<file path="src/rtl/alu_issue_ctrl.sv">
// Issue controller for the external combinational 16-bit ALU: READ -> EXEC -> WB per instruction.
// Optional macro ALU_ISSUE_FLAGS_EN adds flag_z / flag_c outputs, updated on writeback.
module alu_issue_ctrl #(
  parameter int DATA_W     = 16,
  parameter int REG_ADDR_W = 3
) (
  input  logic                  clk,
  input  logic                  reset,
  input  logic                  instr_valid,
  output logic                  instr_ready,
  input  logic [15:0]           instr,
  output logic [DATA_W-1:0]     rsdata,
  output logic [DATA_W-1:0]     rmdata,
  output logic [DATA_W-1:0]     N,
  output logic                  instr_bit_15,
  output logic [1:0]            instr_bit_12_11,
  input  logic [DATA_W-1:0]     aluout,
  output logic [DATA_W-1:0]     result,
  output logic                  done,
  output logic                  err,
`ifdef ALU_ISSUE_FLAGS_EN
  output logic                  flag_z,
  output logic                  flag_c,
`endif
  input  logic [REG_ADDR_W-1:0] dbg_addr,
  output logic [DATA_W-1:0]     dbg_data
);

  localparam int NREG = 2 ** REG_ADDR_W;

  typedef enum logic [2:0] {
    S_IDLE,
    S_READ,
    S_EXEC,
    S_WB,
    S_ERR
  } state_t;

  state_t state_q, state_d;

  logic [DATA_W-1:0]     rf [NREG];
  logic [2:0]            op_q;
  logic [REG_ADDR_W-1:0] rd_q, rm_q;
  logic [7:0]            imm_q;
  logic [DATA_W-1:0]     result_q;
  logic [2:0]            in_op;
  logic                  in_legal;

  // opcodes 101 and 111 are the only holes in the map
  assign in_op    = {instr[15], instr[12:11]};
  assign in_legal = (instr[14:13] == 2'b00) && !(in_op[2] && in_op[0]);

  always_ff @(posedge clk or posedge reset) begin
    if (reset) state_q <= S_IDLE;
    else       state_q <= state_d;
  end

  always_comb begin
    state_d = state_q;
    unique case (state_q)
      S_IDLE: if (instr_valid) state_d = in_legal ? S_READ : S_ERR;
      S_READ: state_d = S_EXEC;
      S_EXEC: state_d = S_WB;
      S_WB:   state_d = S_IDLE;
      S_ERR:  state_d = S_IDLE;
      default: state_d = S_IDLE;
    endcase
  end

  assign instr_ready = (state_q == S_IDLE) && !reset;
  assign done        = (state_q == S_WB);
  assign err         = (state_q == S_ERR);
  assign dbg_data    = rf[dbg_addr];

`ifdef ALU_ISSUE_FLAGS_EN
  logic              carry_q, carry_d;
  logic [DATA_W-1:0] opnd_b;
  logic [DATA_W:0]   sum_ext;

  // Carry is rebuilt from the registered ALU-port values, not taken from the ALU.
  always_comb begin
    opnd_b  = instr_bit_12_11[0] ? N : rmdata;
    sum_ext = {1'b0, rsdata} + {1'b0, opnd_b};
    carry_d = 1'b0;
    case ({instr_bit_15, instr_bit_12_11[1]})
      2'b00:   carry_d = sum_ext[DATA_W];
      2'b01:   carry_d = (rsdata >= opnd_b);
      2'b10:   carry_d = rsdata[DATA_W-1];
      default: carry_d = rsdata[0];
    endcase
  end
`endif

  always_ff @(posedge clk or posedge reset) begin
    if (reset) begin
      op_q            <= '0;
      rd_q            <= '0;
      rm_q            <= '0;
      imm_q           <= '0;
      rsdata          <= '0;
      rmdata          <= '0;
      N               <= '0;
      instr_bit_15    <= 1'b0;
      instr_bit_12_11 <= '0;
      result_q        <= '0;
      result          <= '0;
      for (int unsigned i = 0; i < NREG; i++) rf[i] <= '0;
`ifdef ALU_ISSUE_FLAGS_EN
      carry_q         <= 1'b0;
      flag_z          <= 1'b0;
      flag_c          <= 1'b0;
`endif
    end else begin
      unique case (state_q)
        S_IDLE: begin
          if (instr_valid) begin
            op_q  <= in_op;
            rd_q  <= REG_ADDR_W'(instr[10:8]);
            rm_q  <= REG_ADDR_W'(instr[7:5]);
            imm_q <= instr[7:0];
          end
        end
        S_READ: begin
          rsdata          <= rf[rd_q];
          rmdata          <= rf[rm_q];
          N               <= DATA_W'(imm_q);
          instr_bit_15    <= op_q[2];
          instr_bit_12_11 <= op_q[1:0];
        end
        S_EXEC: begin
          result_q <= aluout;
`ifdef ALU_ISSUE_FLAGS_EN
          carry_q  <= carry_d;
`endif
        end
        S_WB: begin
          rf[rd_q] <= result_q;
          result   <= result_q;
`ifdef ALU_ISSUE_FLAGS_EN
          flag_z   <= (result_q == '0);
          flag_c   <= carry_q;
`endif
        end
        default: ;
      endcase
    end
  end

endmodule

</file>
<file path="config.mk">
export PLATFORM = asap7
export DESIGN_NAME = alu_issue_ctrl
export DESIGN_NICKNAME = d
export VERILOG_FILES = /design/src/rtl/alu_issue_ctrl.sv
export SDC_FILE = /design/constraint.sdc
export NUM_CORES = 1
export LEC_CHECK = 0
export ABC_AREA = 1
export BUFFER_PORTS_ARGS = -buffer_cell BUFx2_ASAP7_75t_R
export CAP_MARGIN = 20
export CORE_UTILIZATION = 30
export CORNER = BC
export CTS_CLUSTER_DIAMETER = 30
export DETAILED_ROUTE_END_ITERATION = 7
export PLACE_DENSITY = 0.58
export SLEW_MARGIN = 20
export SYNTH_ARGS = -nofsm -noshare
export SYNTH_HDL_FRONTEND = slang
export SYNTH_SLANG_ARGS = --single-unit
</file>
<file path="constraint.sdc">
# times in ps, capacitances in fF
create_clock -name clk -period 1380 [get_ports clk]
set_input_delay 69 -clock clk [delete_from_list [all_inputs] [get_ports clk]]
set_output_delay 69 -clock clk [all_outputs]
set_load 5 [all_outputs]
</file>
* Word level (Yosys, flattened, before mapping)
Index checks and enable logic that the tools add are counted. Widths: inputs -> output; s select.
Storage, ports and cells: register bits 223, output and inout bits 86
Operators by class: $lt $le $gt $ge 4, equality and inequality tests 5, mux-type cells 15, bitwise operators 3, reduce and logical (&&, ||, !) cells 9
Operator list (count):
- $bmux 16 s3 | 3
- $bwmux 128 | 1
- $mux 16 | 7
- $demux 16 s3 | 1
- $ge 4x4->1 const B | 3
- $not 3->4 | 3
- $pmux 3 s3 | 1
- $eq 3x2->1 const B | 2
- $mux 3 | 2
- $logic_and 1x1->1 | 4
- $lt 4x1->1 const B | 1
- $eq 3x1->1 const B | 1
- $eq 3x3->1 const B | 1
- $logic_not 3->1 | 1
- $logic_not 1->1 | 2
- $logic_not 2->1 | 1
- $ne 2x2->1 const B | 1
- $reduce_and 2->1 | 1

* Depth between registers and ports, before layout
Gate-level depths: netlist of run 1.
depth in word-level cells 6, mapped depth 8, gate-level depth less buffers 6

* Worst setup path before layout of run 1
OpenSTA, ideal clock, no wires.
path type in2out, start point input port reset, end point output port instr_ready, arrival 605.3 ps, data required time 1311.0 ps, slack 705.7 ps, stages on the path 2, path buffers 0, cell sequence INVx1 AND3x1
On the way: word-level cells in the longest chain between the ends 2
Ends and longest elaborated chain:
- from (decl) | line 8 | input logic reset,
- $logic_not 1->1 (no line)
- $logic_and 1x1->1 | line 70 | assign instr_ready = (state_q == S_IDLE) && !reset;
- to (decl) | line 10 | output logic instr_ready,
Every way passes these cells.

* Final worst setup path of run 1
start point input port dbg_addr[0], end point output port dbg_data[2]
On the way: word-level cells in the longest chain between the ends 4
Ends and longest elaborated chain:
- from (decl) | line 25 | input logic [REG_ADDR_W-1:0] dbg_addr,
- $not 3->4 (not written as such) | line 73 | assign dbg_data = rf[dbg_addr];
- $bmux 16 s3 | line 73
- $mux 16 (not written as such) (2 in series) | line 73
- to (decl) | line 26 | output logic [DATA_W-1:0] dbg_data
Every way passes these cells. The select of a mux whose other input is x is not followed.

==> impl_metrics.yaml, run 1 <==
outcome:
  status: "completed"
pwr:
  p_leak_nw: 99.7
  vdd_drop_max_mv: 1.43
  powerDensity_nw_per_um2: 6680
  power_mw: 1.51
route:
  drtIter0Drc: 263
  drt_pass1_iterations: 4
  drc: 0
  antenna_left: 0
  vias: 15200
  wl_mm: 5.83
  avgRoutedWirePerCell_microns: 2.94
  vias_per_cell: 7.68
layout:
  fillers: 3209
  layout_common_cells: "AO21x1, DFFASRHQNx1, TIEHIx1"
  nets: 1770
  synthToLayoutAreaGrowth_pct: 10.2
  layout_commonest_cell: "AO21x1"
  seqCellArea_sq_um: 83.4
  layoutNonFillerInstCount: 1980
  n_antenna_cell: 0
  post-route-util_pct: 33.5
  final_area_sq_um: 227
  drive_above_1_share_pct: 13.7
  multi_input_area_sq_um: 106
global_route:
  grt_first_pass_wirelength_mm: 8.56
  grt_pass1_vias: 13200
  track_usage_pct: 8.74
  grt_start_max_net_pins: 95
  gr-total-overflow: 0
critical_path:
  crit_fanout: 40
  crit_type: "in2out"
  critPathCaptureType: "output port"
  required_ps: 1311
  startpoint_type: "input pin"
  critPathArrivalTime_ps: 376
yosys:
  syn_area_sq_um: 206
  synth_cells: 1500
  yosys_warnings: 1
  ys_types: 25
  synth_area_per_cell_sq_um: 0.137
  ys_ff_latch: 220
  ys_seq_area_share_pct: 40.5
placement:
  dp_slack_ps: 951
  gp_congestion: 0.557
  dp_cells: 1956
  dpl.hpwl_mm: 3.63
  portBuffers: 115
  placed_area_sq_um: 221
floorplanning:
  initial_utilization_pct: 30.4
  io_pins: 124
  core_sq_um: 677
  std_cell_rows: 96
  design.die.area_sq_um: 794
  die_y_microns: 28.2
  die_width_microns: 28.2
timing:
  hold_slack_ps: 14.3
  finalCritPeriodShare_pct: 32.2
  finalSetupViolCount: 0
  maxSlewViolCount: 0
  fmax_ghz: 2.25
  fin_crit_ps: 445
  skew_ps: 6.61
  rsz0062_at_grt: "false"
  worstMarginPinSlew_ps: 234
  max_slew_margin_pct: 26.9
  finalSetupTns_ps: 0
  fin_ws_ps: 935
  timing_hold_violations_final: 0
hold_path:
  min_path_type: "in2reg"
cts:
  cts_sinks: 220
  cts_setup_buffers: 0
  worstSkewPairLatency_ps: 66
  clockBufferDepth: 3
  clk_transition_reported_paths_ps: 14
  ctsHoldBuffers: 0
  cts_tree: "done"
  ctsResizeCount: 0
  numCtsBuffers: 15
  htreeDepth: 1
  cts-root-buf: "BUFx8"
job:
  maxCapViolations: 0
-- cell usage after synthesis --
| library cell | number | area, sq um |
|---|---|---|
| AO21x1 | 288 | 25.2 |
| DFFASRHQNx1 | 220 | 83.4 |
| OAI21x1 | 190 | 22.2 |
| AOI21x1 | 146 | 17.0 |
| NOR2x1 | 146 | 12.8 |
| NAND2x1 | 136 | 11.9 |
| BUFx2 | 104 | 7.58 |
| INVx1 | 87 | 3.81 |
| AND2x2 | 34 | 2.97 |
| NAND3x1 | 32 | 5.13 |
| OA21x2 | 25 | 2.55 |
| BUFx3 | 20 | 1.75 |
| AND3x1 | 17 | 1.49 |
| AOI211x1 | 14 | 2.45 |
| NAND2x2 | 11 | 1.60 |
| BUFx6f | 9 | 1.31 |
| INVx2 | 5 | 0.292 |
| BUFx12f | 4 | 1.05 |
| NOR2x2 | 4 | 0.583 |
| BUFx4f | 2 | 0.233 |
| INVx3 | 2 | 0.146 |
| INVx4 | 1 | 0.0875 |
| OA22x2 | 1 | 0.146 |
| TIEHIx1 | 1 | 0.0437 |
| TIELOx1 | 1 | 0.0437 |
-- power breakdown --
part,total [mW],switching (mW),internal [mW]
combinational,0.790,0.488,0.302
clock,0.198,0.0965,0.101
sequential,0.525,0.164,0.361
total,1.51,0.749,0.764
-- cell type report --
cell class	count	share of cell area, %
well taps	241	3.10
flip-flops and latches	220	36.8
inverters	95	1.94
repair buffers	128	4.48
multi-input cells	1044	46.8
clock buffers	17	2.11
tie cells	228	4.40
clock inverters	7	0.392
-- routing by layer --
layer / vias up / track usage (%) / part of all wire, % / routed length, microns
M2: 8844 / 21.1 / 39 / 2260
M6: 0 / 0 / 0 / 0
M4: 110 / 1.98 / 9.9 / 577
M5: 0 / 1.32 / 2.0 / 118
M1: 5233 / - / - / -
M3: 1026 / 18.1 / 49 / 2880
M7: - / 0 / 0 / 0
-- worst max-delay path, cell delays in order --
cell	delay [ps]
BUFx2	45
INVx2	64
BUFx3	54
AO21x1	35
AOI21x1	11
OAI21x1	12
NAND2x1	20
BUFx2	23
-- registers in the layout (all words and copies together) (netlist names) --
signal           cells
rm_q                 3
imm_q                5
instr_bit_15         1
state_q              3
instr_bit_12_11      2
result_q            16
rmdata              16
op_q                 3
result              16
rd_q                 3
rsdata              16
N                    8
rf                 128
-- final timing paths --
path	depth (start not counted)	to	slack [ps]	startpoint
setup / recovery	8	dbg_data[2]	935	dbg_addr[0]
hold / removal	2	result_q[1]	14	aluout[1]
setup reg to reg	6	rf[10]	990	rd_q[0]
hold reg to reg	3	rsdata[4]	48	rsdata[4]
max in group asynchronous	3	rf[60]	1225	reset
min in group asynchronous	2	imm_q[0]	20	reset
-- cells by family (layout without fill, tap and decap cells) --
family	after synthesis	after routing	synth area share [%]
flip-flops	220	220	40.5
AND/OR/NAND/NOR	380	380	17.7
buffers and inverters	234	247	7.90
AO/OA/AOI/OAI	664	664	33.8
other	2	228	0.0425
No activity file was read; power rests on OpenSTA's default activity.
==> run 2: changes to the inputs <==
- ABC_AREA: 1 -> 0
- clock period: 1380 -> 460 ps (I/O delays scaled with it)
==> run 2 against run 1 <==
The flow now finishes with violations (negative hold slack). Die area down 4.8%. Core utilization is 1.5 points higher. Hold slack lost 16 ps. Combinational power rose to 3.1 times the previous value. Highest routed layer is now M7.
==> impl_metrics.yaml, run 2 <==
yosys:
  synth_most_common_cell: "NAND2x1"
  synth_top_area_share_pct: 42.8
  synth.area.top_cells: "DFFASRHQNx1, NAND2x1, OA21x2"
  synth_area_per_cell_sq_um: 0.131
  ys_types: 25
  synthFlopType: "DFFASRHQNx1"
  synth_cells: 1487
  ys_seq_area_share_pct: 42.8
  synth_common_cells: "NAND2x1, DFFASRHQNx1, OA21x2, INVx1, OA211x2"
  ys_async_sr_fraction_pct: 100
  synth_top_cell_by_area: "DFFASRHQNx1"
  ys_ff_latch: 220
  yosys_warnings: 1
  syn_area_sq_um: 195
floorplanning:
  core_sq_um: 646
  die_width_microns: 27.5
  io_pins: 124
  std_cell_rows: 94
  design.die.area_sq_um: 756
  initial_utilization_pct: 30.2
  die_y_microns: 27.5
global_route:
  grt_pass1_vias: 13300
  gr-total-overflow: 0
  grt_start_max_net_pins: 118
  track_usage_pct: 8.46
  grt_first_pass_wirelength_mm: 7.99
timing:
  finalSetupTns_ps: 0
  finalSetupViolCount: 0
  skew_ps: 7.65
  timing_hold_violations_final: 4
  maxSlewViolCount: 0
  fin_crit_ps: 319
  rsz0062_at_grt: "false"
  hold_slack_ps: -1.66
  worstMarginPinSlew_ps: 279
  finalCritPeriodShare_pct: 69.3
  max_slew_margin_pct: 12.9
  fmax_ghz: 3.14
cts:
  clockBufferDepth: 3
  clk_transition_reported_paths_ps: 12
  cts-root-buf: "BUFx8"
  cts_tree: "done"
  worstSkewPairLatency_ps: 67
  numCtsBuffers: 15
  cts_sinks: 220
  ctsResizeCount: 0
  htreeDepth: 1
layout:
  layout_commonest_cell: "NAND2x1"
  layout_common_cells: "NAND2x1, DFFASRHQNx1, TIEHIx1"
  regMostFlops: "rf"
  final_area_sq_um: 225
  synthToLayoutAreaGrowth_pct: 15.6
  drive_above_1_share_pct: 34.2
  largest_register_ff_count: 128
  nets: 1866
  n_antenna_cell: 0
critical_path:
  crit_type: "reg2reg"
  crit_fanout: 19
  critPathCaptureType: "flop"
  crit_start: "state_q[2]"
  required_ps: 510
  critPathArrivalTime_ps: 369
  startpoint_type: "flop"
  r2r-start: "state_q[2]"
pwr:
  powerDensity_nw_per_um2: 20700
  p_leak_nw: 113
  vdd_drop_max_mv: 8.25
  power_mw: 4.67
route:
  vias_per_cell: 7.31
  avgRoutedWirePerCell_microns: 2.64
  wl_mm: 5.48
  antenna_left: 0
  drtIter0Drc: 422
  drt_pass1_iterations: 4
  vias: 15200
  drc: 0
placement:
  placed_area_sq_um: 212
  portBuffers: 115
  gp_congestion: 0.571
  dpl.hpwl_mm: 3.59
outcome:
  status: "finished with violations"
  failed_checks: "negative hold slack"
job:
  maxCapViolations: 0
hold_path:
  min_path_type: "in2async"
## run 2: stage by stage
| stage | setup WS, ps | cells | hold slack, ps | util [%] |
|---|---|---|---|---|
| 3_3_place_gp | 151 | 1945 | 39.5 | 32.8 |
| 2_1_floorplan | 129 | 1713 | 26.8 | - |
| 3_5_place_dp | 152 | 1947 | 39.6 | 32.8 |
| 5_1_grt | 136 | 2073 | 1.73 | 34.9 |
| 4_1_cts | 148 | 2071 | 0.163 | 34.9 |
| 6_report | 141 | 2073 | -1.66 | 34.9 |
## run 2: power breakdown
group | switching (mW) | total (mW) | internal [mW]
Clock | 0.276 | 0.619 | 0.343
Sequential | 0.428 | 1.63 | 1.20
Combinational | 1.25 | 2.43 | 1.18
Total | 1.95 | 4.67 | 2.72
## run 2: per-layer routing
metal / share of wire, % / vias up / routed length [microns] / track usage (%)
M1: - / 5370 / - / -
M2: 37 / 8589 / 2030 / 19.5
M3: 50 / 1034 / 2730 / 17.6
M4: 10 / 150 / 550 / 2.20
M5: 3.0 / 5 / 164 / 1.83
M6: 0 / 5 / 0 / 0
M7: 0.073 / - / 4 / 0.0514
## run 2: worst paths after layout
check,end,slack [ps],depth (start not counted)
min,rf[33],-2,5
max in group asynchronous,rf[45],362,5
min in group clk,state_q[0],5,4
max,rf[108],141,5
max reg2reg,rf[108],141,5
min reg2reg,rf[43],48,1
## run 2: logic make-up after synthesis
kind of cell	synth area share (%)
other	0.0448
flip-flops	42.8
buffers and inverters	9.42
AO/OA/AOI/OAI	25.9
AND/OR/NAND/NOR	21.8
## run 2: final cells by class
type                            instances  area [sq um]
Tap cell                              236          6.88
Fill cell                            3187           420
Clock buffer                           23          5.64
Clock inverter                          3         0.292
Sequential cell                       220          83.4
Multi-Input combinational cell        946          93.2
Timing Repair Buffer                  234          18.0
Tie cell                              228          9.97
Inverter                              183          8.08
## run 2: repair_timing
action,4_1_cts,5_1_grt
hold buffers,98,0
hold endpoints to repair,41,0
endpoints found under the setup margin,0,0
setup buffers,0,0
## run 2: worst max-delay path, cell delays in order, from the launching register on
cell and delay (ps):
DFFASRHQNx1 66, NAND2x1 60, OR5x1 86, BUFx3 45
NAND2x1 14, OA21x2 18
